==> config.mk <==
export PLATFORM = ihp-sg13g2
export DESIGN_NAME = imem_loader
export DESIGN_NICKNAME = d
export VERILOG_FILES = /design/src/rtl/imem_loader.sv
export SDC_FILE = /design/constraint.sdc
export NUM_CORES = 1
export LEC_CHECK = 0
export BUFFER_PORTS_ARGS = -buffer_cell sg13g2_buf_2
export CORE_ASPECT_RATIO = 0.5
export CORE_MARGIN = 18
export CORE_UTILIZATION = 55
export DETAILED_ROUTE_END_ITERATION = 10
export PLACE_DENSITY = 0.86
export SETUP_SLACK_MARGIN = 0.3
export SYNTH_ARGS = -nofsm -noshare
export SYNTH_HDL_FRONTEND = slang
export SYNTH_SLANG_ARGS = --single-unit
==> constraint.sdc <==
create_clock -name clk -period 1.8 [get_ports clk]
set_input_delay 0.18 -clock clk [delete_from_list [all_inputs] [get_ports clk]]
set_output_delay 0.18 -clock clk [all_outputs]
set_load 0.02 [all_outputs]
==> src/rtl/imem_loader.sv <==
// rtl/imem_loader.sv - streams a length-prefixed byte image into instruction memory
//
// Host protocol: after a start pulse the loader takes a 16-bit little-endian
// word count N, then N*4 little-endian data bytes. Each completed word is written
// to instruction memory at byte address 4*i. The processor is held in reset
// until the whole image has been written.
//
// Ports:
//   clk, reset         clock and synchronous active-high reset
//   start              single-cycle request to begin a load
//   byte_valid/data    host byte stream, accepted when byte_ready is high
//   byte_ready         loader accepts a byte this cycle
//   imem_we/addr/wdata instruction-memory write port (one-cycle strobe per word)
//   cpu_reset          holds the processor in reset while loading or after an error
//   busy, done, err    load status flags
//   words_loaded       words written during the current load

module imem_loader #(
    parameter int DEPTH = 64,
    parameter int AW    = 8
) (
    input  logic          clk,
    input  logic          reset,
    input  logic          start,
    input  logic          byte_valid,
    input  logic [7:0]    byte_data,
    output logic          byte_ready,
    output logic          imem_we,
    output logic [AW-1:0] imem_addr,
    output logic [31:0]   imem_wdata,
    output logic          cpu_reset,
    output logic          busy,
    output logic          done,
    output logic          err,
    output logic [15:0]   words_loaded
);

    typedef enum logic [2:0] {
        IDLE   = 3'd0,
        LEN_LO = 3'd1,
        LEN_HI = 3'd2,
        DATA   = 3'd3,
        DONE   = 3'd4,
        ERROR  = 3'd5
    } state_t;

    localparam logic [15:0] DEPTH_W = 16'(DEPTH);

    state_t      state;
    state_t      state_nxt;
    logic [15:0] word_cnt;
    logic [1:0]  byte_idx;
    logic [23:0] partial;

    logic        xfer;
    logic        can_start;
    logic        word_done;
    logic        last_word;
    logic [15:0] len_full;
    logic        len_bad;

    assign xfer      = byte_valid && byte_ready;
    assign can_start = start && (state == IDLE || state == DONE || state == ERROR);
    assign word_done = xfer && (state == DATA) && (byte_idx == 2'd3);
    // words_loaded still holds the index of the word being completed
    assign last_word = (words_loaded + 16'd1) == word_cnt;
    assign len_full  = {byte_data, word_cnt[7:0]};
    assign len_bad   = (len_full == 16'd0) || (len_full > DEPTH_W);

    // State register
    always_ff @(posedge clk) begin
        if (reset) begin
            state <= IDLE;
        end else begin
            state <= state_nxt;
        end
    end

    // Next-state logic
    always_comb begin
        state_nxt = state;
        case (state)
            IDLE, DONE, ERROR: begin
                if (start) state_nxt = LEN_LO;
            end
            LEN_LO: begin
                if (xfer) state_nxt = LEN_HI;
            end
            LEN_HI: begin
                if (xfer) state_nxt = len_bad ? ERROR : DATA;
            end
            DATA: begin
                if (word_done && last_word) state_nxt = DONE;
            end
            default: state_nxt = IDLE;
        endcase
    end

    // State-decoded outputs. The final write strobe lands in the first DONE
    // cycle, so the processor is released only once imem_we has dropped.
    always_comb begin
        byte_ready = 1'b0;
        busy       = 1'b0;
        done       = 1'b0;
        err        = 1'b0;
        cpu_reset  = 1'b1;
        case (state)
            LEN_LO, LEN_HI, DATA: begin
                byte_ready = 1'b1;
                busy       = 1'b1;
            end
            DONE: begin
                done      = 1'b1;
                cpu_reset = imem_we;
            end
            ERROR: begin
                err = 1'b1;
            end
            default: begin
                byte_ready = 1'b0;
            end
        endcase
    end

    // Datapath: length capture, word assembly and the memory write port
    always_ff @(posedge clk) begin
        if (reset) begin
            word_cnt     <= 16'd0;
            byte_idx     <= 2'd0;
            partial      <= 24'd0;
            imem_we      <= 1'b0;
            imem_addr    <= '0;
            imem_wdata   <= 32'd0;
            words_loaded <= 16'd0;
        end else begin
            imem_we <= word_done;

            if (can_start) begin
                words_loaded <= 16'd0;
                byte_idx     <= 2'd0;
                partial      <= 24'd0;
            end

            if (xfer && state == LEN_LO) word_cnt[7:0]  <= byte_data;
            if (xfer && state == LEN_HI) word_cnt[15:8] <= byte_data;

            if (xfer && state == DATA) begin
                byte_idx <= byte_idx + 2'd1;
                case (byte_idx)
                    2'd0: partial[7:0]   <= byte_data;
                    2'd1: partial[15:8]  <= byte_data;
                    2'd2: partial[23:16] <= byte_data;
                    default: begin
                        imem_wdata   <= {byte_data, partial};
                        imem_addr    <= {words_loaded[AW-3:0], 2'b00};
                        words_loaded <= words_loaded + 16'd1;
                    end
                endcase
            end
        end
    end

endmodule

==> summary.txt, run 1 <==
CTS tree: done
Crit path launch type: flip-flop
Setup TNS: 0 ps
Slew @ Worst Pin: 322 ps
Yosys cell types: 32
Metal3 usage: 0.145
Antenna cells: 0
Drt drc: 0
Critical Path AT: 1600 ps
Die Ht: 129 um
Post-Synthesis Cells: 607
Die W: 222 um
Top area cells in the synthesized netlist: dfrbpq_1 (52%), nand2_1 (9.4%), a21oi_1 (8.5%)
Clk buf depth: 2
Final core occ: 0.699
Worst Path Max Fanout: 8
Crit path required time: 1970 ps
CTS root buf: buf_8
# Max-Cap Violations: 0
Leak Pwr: 383 nW
Min Tclk post-route: 1430 ps
Core Area: 0.0168 mm^2
DR vias/cell: 5.89
Avg Cell Area, Syn: 15.6 um^2
Crit path capture type: flip-flop
Clk_skew: 5.13 ps
GP Congestion: 0.489
Share of the synthesized area in the top cell type: 0.518
Synthesized flop and latch total: 100
Final setup viols: 0
Status: finished, violations left
Net Sw Power: 0.830 mW
Synth area leader: dfrbpq_1
Clock power frac: 0.386
Clock Sink Count: 100
Reg clk slew, reported paths: 30 ps
Htree depth: 4
HP Class: input pin to flip-flop
Top_reg_cell synth: dfrbpq_1
Die area: 0.0285 mm^2
GR peak layer: Metal2
IO Count: 74
Crit Path Class: flip-flop to flip-flop
Slew Viols, Final: 0
First-pass GRT wire length: 31.0 mm
Synth warn: 1
Max-slew headroom: 0.872
Peak supply drop: 0.0134 V
Final Hold Vio Count: 0
ANT nets after route: 0
DR iter-0 viols: 434
Max-fanout violation count: 1
Layout cell share with drive strength beyond 1: 0.144
FF-to-FF path depth: 8
Sequential element share of the synthesized area: 0.518
Int Power: 4.43 mW
CTS Buf Count: 17
Metal2 Usage GRT: 0.248
Initial Utilization: 0.565
Hold depth: 2
Dpl ws: 250 ps
RSZ-0062 raised after global routing: false
Initial antenna violation count: 0
Fillers: 782
GRT overflow: 0
Syn Std Cell Area: 0.00946 mm^2
Row cnt: 24
Sequential power share: 0.577
Number of port buffers: 71
Sw frac: 0.158
PD cells: 449 mW/mm^2
Tcrit/Tclk final: 0.792
P&R area growth vs syn: 23.8%
Failing checks: max-fanout violations
Fmax: 0.702 GHz
Final setup margin: 375 ps
Worst-Skew Late Latency: 300 ps
Comb pwr share: 0.037
Vias in the first global route: 4,706
Hold buffer count at cts: 0
TAP cells: 0
Total global-route track usage: 0.0954
Pre-Repair DR Iteration Count: 4
Post-synth top cells: nand2_1 (123), dfrbpq_1 (100), a21oi_1 (89)
Most common cell in the netlist: nand2_1
Pwr Total: 5.27 mW
WL/cell: 25.0 um
GRT Metal4 Usage: 0.00145
Largest net degree at the start of global routing: 17
Post-DP HPWL: 14.8 mm
Vias after detailed routing: 4,783
Nets: 814
Aggregate routed wire length: 20.3 mm
flip-flops by register name, indices dropped and copies added, names as in the netlist:
signal        flops
byte_idx          2
words_loaded     16
word_cnt         16
imem_wdata       32
imem_addr         6
partial          24
state             3
imem_we           1
per-layer routing:
metal,wire [um],vias up
Metal4,1190,10
Metal2,10500,2143
Metal1,-,2421
Metal3,8590,209
Metal5,82,-
path summary, 6_finish.rpt:
kind / startpoint / slack, ps / endpoint
max: state[2] / 370 / words_loaded[11]
min reg2reg: partial[2] / 290 / imem_wdata[2]
max reg2reg: state[2] / 370 / words_loaded[11]
min: reset / 80 / imem_wdata[1]
cell usage in the layout (no fill, tap or decap), types with 3 or more instances in the layout:
| cell type | instances |
|---|---|
| a21oi_1 | 89 |
| nor2_1 | 26 |
| a21o_1 | 5 |
| mux2_1 | 11 |
| buf_4 | 5 |
| nand3b_1 | 10 |
| a221oi_1 | 7 |
| inv_1 | 36 |
| nor3_1 | 10 |
| nand2b_1 | 10 |
| buf_16 | 16 |
| and2_1 | 15 |
| buf_2 | 80 |
| nand4_1 | 11 |
| tiehi | 100 |
| or2_1 | 5 |
| nor3_2 | 4 |
| buf_1 | 48 |
| and3_1 | 3 |
| nor4_2 | 3 |
| xnor2_1 | 7 |
| dfrbpq_2 | 6 |
| nand2_1 | 123 |
| xor2_1 | 5 |
| and4_1 | 3 |
| nor4_1 | 7 |
| o21ai_1 | 33 |
| nand3_1 | 30 |
| dfrbpq_1 | 94 |
timing repair:
action	4_1_cts	5_1_grt
setup endpoints to repair	5	45
gates resized for setup	0	20
pin swaps	3	6
setup buffers	5	6
per-stage QoR:
stage | std cells | hold slack [ps] | instance area (um^2)
2_1_floorplan | 707 | 273 | 10200
3_3_place_gp | 772 | 283 | 10700
3_5_place_dp | 772 | 288 | 10700
4_1_cts | 806 | 66.0 | 11600
5_1_grt | 812 | 75.3 | 11700
6_report | 812 | 81.7 | 11700
worst max-delay path: stages (launching register included):
cell and delay, ps:
dfrbpq_1 240, nand3b_1 140, buf_4 100, or3_1 210, and2_1 170, buf_2 160
buf_1 110, o21ai_1 100, a21oi_1 80
cells by family (layout without fill, tap and decap cells):
group | after synthesis | in the layout | synth area share
AND/OR/NAND/NOR | 266 | 266 | 0.239
AO/OA/AOI/OAI | 135 | 135 | 0.136
flip-flops | 100 | 100 | 0.518
buffers and inverters | 81 | 186 | 0.0667
XOR/XNOR | 12 | 12 | 0.0184
multiplexers | 11 | 11 | 0.0211
other | 2 | 102 | 0.00153
final cells by class:
class                   count  area, um^2  area share
flip-flops and latches    100        4910       0.419
multi-input cells         424        3970       0.339
repair buffers            133        1150      0.0979
clock buffers              17         749      0.0640
tie cells                 102         740      0.0632
inverters                  24         131      0.0112
clock inverters            12        65.3     0.00558
power groups by stage:
stage / Clock, mW / Combinational (mW) / Sequential, mW
3_3_place_gp: 0 / 0.173 / 3.07
3_5_place_dp: 0 / 0.178 / 3.07
4_1_cts: 2.06 / 0.181 / 3.04
6_report: 2.03 / 0.193 / 3.04
2_1_floorplan: 0 / 0.133 / 3.06
5_1_grt: 2.15 / 0.213 / 3.04
(Power assumes the default switching activity.)
==> run 2, diff against run 1 <==
- CORE_UTILIZATION: 55 -> 52
- clock period: 1.8 -> 1.3 ns (I/O delays scaled with it)
==> run 2 against run 1 <==
  * The flow finishes with violations (max-fanout violations, negative setup slack)
  * Fmax down 13%
  * Critical path depth unchanged
  * Register-to-register slack worse by 700 ps
  * Die area increased by 4.5%
  * Largest cell class unchanged
==> summary.txt, run 2 (synthesized netlist as in run 1, its figures left out) <==
Vias in the first global route: 5,844 (was 4,706)
P&R area growth vs syn: 57.9% (was 23.8%)
Clk_skew: 7.98 ps (was 5.13 ps)
Reg clk slew, reported paths: 30 ps (about the same)
IO Count: 74 (unchanged)
Slowest CP cell: nand4_1 (was dfrbpq_1)
Final setup margin: -330 ps (was 375 ps)
Worst Path Max Fanout: 6 (was 8)
Worst hold slack: 56.2 ps (was 81.7 ps)
Initial antenna violation count: 0 (unchanged)
Pre-Repair DR Iteration Count: 5 (was 4)
Crit path capture type: flip-flop (unchanged)
CTS root buf: buf_8 (unchanged)
ANT nets after route: 0 (unchanged)
GP Congestion: 0.511 (was 0.489)
Largest net degree at the start of global routing: 17 (unchanged)
Core Area: 0.0172 mm^2 (was 0.0168 mm^2)
Crit path launch type: flip-flop (unchanged)
First-pass GRT wire length: 43.8 mm (was 31.0 mm)
Die W: 227 um (was 222 um)
Total global-route track usage: 0.129 (was 0.0954)
Max-slew headroom: 0.870 (was 0.872)
Peak supply drop: 0.0405 V (was 0.0134 V)
Final Hold Vio Count: 0 (unchanged)
CTS Buf Count: 17 (unchanged)
Critical Path End: state[0] (was words_loaded[11])
CP Cell Sequence: nand3_1 > buf_8 > nor4_2 > nand4_1 > xnor2_1 > and4_1 > buf_1 > a221oi_1 (was nand3b_1 > buf_4 > or3_1 > and2_1 > buf_2 > buf_1 > o21ai_1 > a21oi_1)
Largest Register: imem_wdata (unchanged)
Worst-Skew Late Latency: 310 ps (was 300 ps)
RR Endpoint: state[0] (was words_loaded[11])
DR vias/cell: 7.20 (was 5.89)
Layout cell share with drive strength beyond 1: 0.424 (was 0.144)
Placed cell count: 825 (was 772)
DR iter-0 viols: 790 (was 434)
Worst path top cell family by delay: simple AND/OR/NAND/NOR gates (unchanged)
Die area: 0.0298 mm^2 (was 0.0285 mm^2)
Crit. Startpoint: words_loaded[2] (was state[2])
Die Ht: 131 um (was 129 um)
Fmax: 0.613 GHz (was 0.702 GHz)
Status: finished, violations left (unchanged)
Aggregate routed wire length: 36.7 mm (was 20.3 mm)
Slew Viols, Final: 0 (unchanged)
FF-to-FF path depth: 8 (unchanged)
GRT overflow: 0 (unchanged)
Nets: 929 (was 814)
HP Class: input pin to flip-flop (unchanged)
Most common cell after layout, fill and taps aside: nand2_2 (was nand2_1)
PD cells: 519 mW/mm^2 (was 449 mW/mm^2)
Worst Path Buf+Inv: 2 (was 3)
Htree depth: 4 (unchanged)
Commonest non-fill, non-tap cells in the layout: nand2_2 (106), tiehi (100), buf_2 (96), dfrbpq_1 (90), buf_1 (85) (was nand2_1 (123), tiehi (100), dfrbpq_1 (94), a21oi_1 (89), buf_2 (80))
Slew @ Worst Pin: 327 ps (was 322 ps)
CTS tree: done (unchanged)
Tcrit/Tclk final: 1.25 (was 0.792)
TAP cells: 0 (unchanged)
Row cnt: 24 (unchanged)
WL/cell: 39.5 um (was 25.0 um)
RSZ-0062 raised after global routing: true (was false)
R2r setup slk: -330 ps (was 370 ps)
Final Non-Filler Cells: 930 (was 812)
Fillers: 391 (was 782)
Post-DP HPWL: 16.4 mm (was 14.8 mm)
Final core occ: 0.866 (was 0.699)
Drt drc: 0 (unchanged)
Max-fanout violation count: 1 (unchanged)
Clk buf depth: 2 (unchanged)
Crit Path Class: flip-flop to flip-flop (unchanged)
Max stage delay on crit path: 230 ps (was 240 ps)
Crit path required time: 1450 ps (was 1970 ps)
Critical Path AT: 1780 ps (was 1600 ps)
Antenna cells: 0 (unchanged)
Pwr Total: 7.75 mW (was 5.27 mW)
Number of flip-flops under the largest register name: 32 (unchanged)
Final setup viols: 52 (was 0)
Levels on crit path: 8 (unchanged)
Leak Pwr: 328 nW (was 383 nW)
Top flop regs: imem_wdata: 32 flops, partial: 24 flops (unchanged)
Failing checks: max-fanout violations, negative setup slack (was max-fanout violations)
R2R Path Start: words_loaded[2] (was state[2])
Clock Sink Count: 100 (unchanged)
Number of port buffers: 71 (unchanged)
Vias after detailed routing: 6,694 (was 4,783)
Min Tclk post-route: 1630 ps (was 1430 ps)
Initial Utilization: 0.549 (was 0.565)
# Max-Cap Violations: 0 (unchanged)
-- run 2: report_power, final --
part	total (mW)	switching [mW]	internal, mW
logic	0.533	0.325	0.208
registers	4.21	0.0168	4.19
clock network	3.01	1.11	1.90
-- run 2: metrics by stage --
step	cell area (um^2)	TNS [ps]	setup slack, ps
2_1_floorplan	10400	-413	-141
3_3_place_gp	11200	0	0.0655
5_1_grt	14900	-4630	-356
6_report	14900	-2800	-330
4_1_cts	13900	-11.4	-9.24
3_5_place_dp	11200	-192	-60.1
-- run 2: final cells by class --
type	instances	area, um^2	area share
inverter	24	149	0.00996
tie	102	740	0.0496
sequential	100	4920	0.329
clock buffer	20	771	0.0516
clock inverter	12	65.3	0.00437
timing repair buffer	248	3470	0.232
multi-input combinational	424	4830	0.323
-- run 2: how the worst min path moves through the flow --
stage                     slack, ps  cells after the start       start         endpoint
after floorplan                 260                      3       reset         state[1]
after global placement          280                      2  partial[0]    imem_wdata[0]
after detailed placement        290                      2  partial[0]    imem_wdata[0]
after CTS                         5                      2       reset  words_loaded[7]
after global routing             40                      2       reset         state[0]
final                            60                      2       reset         state[0]
-- run 2: per-layer routing --
metal	track usage	part of all wire	wire length [um]
Metal5	0	0.013	493
Metal4	0.0166	0.16	5790
Metal3	0.192	0.40	14800
Metal2	0.326	0.43	15700
-- run 2: what timing repair did --
action | 4_1_cts | 5_1_grt
hold endpoints to repair | 0 | 1
setup buffers | 36 | 36
hold buffers | 0 | 1
pin swaps | 88 | 57
resized for setup | 248 | 108
endpoints found under the setup margin | 106 | 111
==> run 3, diff against run 2 <==
--- a/constraint.sdc
+++ b/constraint.sdc
@@ -3,2 +3,2 @@
 set_output_delay 0.13 -clock clk [all_outputs]
-set_load 0.02 [all_outputs]
+set_load 0.05 [all_outputs]
==> run 3 against run 2 <==
  * The flow still finishes with violations (max-fanout violations, negative setup slack)
  * Total power shrank 1.3%
  * Clock skew grew 2.5 ps
  * Core utilization shrank 1.5 points
  * Critical path type unchanged
  * Highest routed layer unchanged
==> summary.txt, run 3 (synthesized netlist as in run 1, its figures left out) <==
Max-fanout violation count: 1 (unchanged)
Pwr Total: 7.65 mW (was 7.75 mW)
Worst path top cell family by delay: simple AND/OR/NAND/NOR gates (unchanged)
Fmax: 0.617 GHz (was 0.613 GHz)
PD cells: 521 mW/mm^2 (was 519 mW/mm^2)
IO Count: 74 (unchanged)
CTS root buf: buf_8 (unchanged)
Failing checks: max-fanout violations, negative setup slack (unchanged)
CP Cell Sequence: nand3_1 > buf_2 > buf_1 > buf_1 > nor2_1 > nand4_1 > o21ai_1 > nand4_1 > o21ai_1 (was nand3_1 > buf_8 > nor4_2 > nand4_1 > xnor2_1 > and4_1 > buf_1 > a221oi_1)
Aggregate routed wire length: 37.1 mm (was 36.7 mm)
Min Tclk post-route: 1620 ps (was 1630 ps)
Nets: 925 (was 929)
Slowest CP cell: dfrbpq_2 (was nand4_1)
RR Endpoint: state[2] (was state[0])
Largest Register: imem_wdata (unchanged)
CTS Buf Count: 17 (unchanged)
Status: finished, violations left (unchanged)
GRT overflow: 0 (unchanged)
Max-slew headroom: 0.886 (was 0.870)
FF-to-FF path depth: 9 (was 8)
Crit path launch type: flip-flop (unchanged)
Reg clk slew, reported paths: 30 ps (about the same)
P&R area growth vs syn: 55.2% (was 57.9%)
R2r setup slk: -320 ps (was -330 ps)
Row cnt: 24 (unchanged)
Footprint of the multi-input gates: 0.00470 mm^2 (was 0.00483 mm^2)
Setup TNS: -7400 ps (was -2800 ps)
WL/cell: 40.2 um (was 39.5 um)
Commonest non-fill, non-tap cells in the layout: tiehi (100), buf_2 (94), dfrbpq_1 (87), buf_1 (83), nand2_2 (72) (was nand2_2 (106), tiehi (100), buf_2 (96), dfrbpq_1 (90), buf_1 (85))
Total global-route track usage: 0.132 (was 0.129)
Placement-stage cell area: 0.0113 mm^2 (was 0.0112 mm^2)
Register area: 0.00492 mm^2 (about the same)
RSZ-0062 raised after global routing: true (unchanged)
Max stage delay on crit path: 200 ps (was 230 ps)
Number of port buffers: 71 (unchanged)
Tcrit/Tclk final: 1.25 (about the same)
Fillers: 394 (was 391)
Critical Path AT: 1780 ps (about the same)
Clk_skew: 10.5 ps (was 7.98 ps)
Crit path capture type: flip-flop (unchanged)
Number of flip-flops under the largest register name: 32 (unchanged)
R2R Path Start: words_loaded[0] (was words_loaded[2])
Die Ht: 131 um (unchanged)
Critical Path End: state[2] (was state[0])
TAP cells: 0 (unchanged)
Worst-Skew Late Latency: 310 ps (about the same)
Final Hold Vio Count: 0 (unchanged)
Crit path required time: 1460 ps (was 1450 ps)
Crit Path Class: flip-flop to flip-flop (unchanged)
Slew Viols, Final: 0 (unchanged)
Vias in the first global route: 5,883 (was 5,844)
First-pass GRT wire length: 44.7 mm (was 43.8 mm)
Initial antenna violation count: 0 (unchanged)
Wire length on Metal2: 15.3 mm (was 15.7 mm)
Metal3 routed WL: 14.3 mm (was 14.8 mm)
Post-DP HPWL: 15.4 mm (was 16.4 mm)
CTS tree: done (unchanged)
Slew @ Worst Pin: 286 ps (was 327 ps)
Core Area: 0.0172 mm^2 (unchanged)
Final setup viols: 79 (was 52)
Clk buf depth: 2 (unchanged)
# Max-Cap Violations: 0 (unchanged)
Htree depth: 4 (unchanged)
Clock Sink Count: 100 (unchanged)
Crit. Startpoint: words_loaded[0] (was words_loaded[2])
Drt drc: 0 (unchanged)
HP Class: input pin to flip-flop (unchanged)
Initial Utilization: 0.549 (unchanged)
Top flop regs: imem_wdata: 32 flops, partial: 24 flops (unchanged)
Design Area, Final: 0.0147 mm^2 (was 0.0149 mm^2)
Worst Path Max Fanout: 5 (was 6)
DR iter-0 viols: 924 (was 790)
DR vias/cell: 7.31 (was 7.20)
Worst Path Buf+Inv: 3 (was 2)
Antenna cells: 0 (unchanged)
Levels on crit path: 9 (was 8)
Metal4 routed WL: 7.15 mm (was 5.79 mm)
Vias after detailed routing: 6,746 (was 6,694)
Peak supply drop: 0.00831 V (was 0.0405 V)
GP Congestion: 0.509 (was 0.511)
Largest net degree at the start of global routing: 17 (unchanged)
Leak Pwr: 341 nW (was 328 nW)
Final setup margin: -320 ps (was -330 ps)
Die area: 0.0298 mm^2 (unchanged)
ANT nets after route: 0 (unchanged)
Die W: 227 um (unchanged)
Most common cell after layout, fill and taps aside: tiehi (was nand2_2)
Pre-Repair DR Iteration Count: 5 (unchanged)
Layout cell share with drive strength beyond 1: 0.389 (was 0.424)
==> run 3: cell types whose count changed in the layout (fill, tap and decap cells not counted), moves of 3 or more <==
cell | previous run | this run
nand2_1 | 18 | 52
nand2_2 | 106 | 72
buf_8 | 45 | 36
buf_4 | 6 | 11
dfrbpq_1 | 90 | 87
dfrbpq_2 | 10 | 13
==> run 3: metal layers <==
| layer | share of wire | GRT usage | vias up |
|---|---|---|---|
| Metal5 | 0.0090 | 0.000233 | - |
| Metal4 | 0.19 | 0.0267 | 71 |
| Metal3 | 0.39 | 0.182 | 921 |
| Metal2 | 0.41 | 0.342 | 3106 |
| Metal1 | - | - | 2648 |
==> run 3: final cells by class <==
| type | instances | share of cell area |
|---|---|---|
| multi-input combinational | 424 | 0.320 |
| tie | 102 | 0.0504 |
| timing repair buffer | 244 | 0.229 |
| sequential | 100 | 0.335 |
| inverter | 24 | 0.0101 |
| clock inverter | 12 | 0.00445 |
| clock buffer | 17 | 0.0510 |
==> run 3: what timing repair did <==
item                       4_1_cts  5_1_grt
setup buffers                   32       32
hold endpoints to repair         1        0
gates resized for setup        205      105
setup endpoints to repair      107      109
hold buffers                     1        0
pin swaps                       59       57
==> run 3: worst min-delay path by stage <==
| stage | start | end | slack [ps] | cells after the start |
|---|---|---|---|---|
| floorplan | reset | state[1] | 260 | 3 |
| global placement | partial[21] | imem_wdata[21] | 280 | 2 |
| detailed placement | imem_wdata[1] | imem_wdata[1] | 290 | 2 |
| CTS | start | state[2] | 70 | 4 |
| global route | reset | word_cnt[10] | 170 | 3 |
| finish | reset | word_cnt[10] | 190 | 3 |
==> run 3: report_power, final <==
part,switching [mW],internal [mW],total (mW)
clock network,1.06,1.87,2.93
registers,0.0199,4.19,4.21
logic,0.322,0.189,0.511
==> run 3: worst min-delay path, cell delays in order <==
cell    delay [ps]
buf_2          100
inv_1          130
and2_1         100
==> run 3: metrics by stage <==
step                setup WS, ps  cells  hold slack [ps]   util
finish                      -320    923              192  0.852
CTS                        -16.0    891             70.8  0.796
floorplan                   -215    707              262      -
detailed placement         -54.0    829              289  0.656
global placement           -13.5    829              283  0.656
global route                -388    923              174  0.852
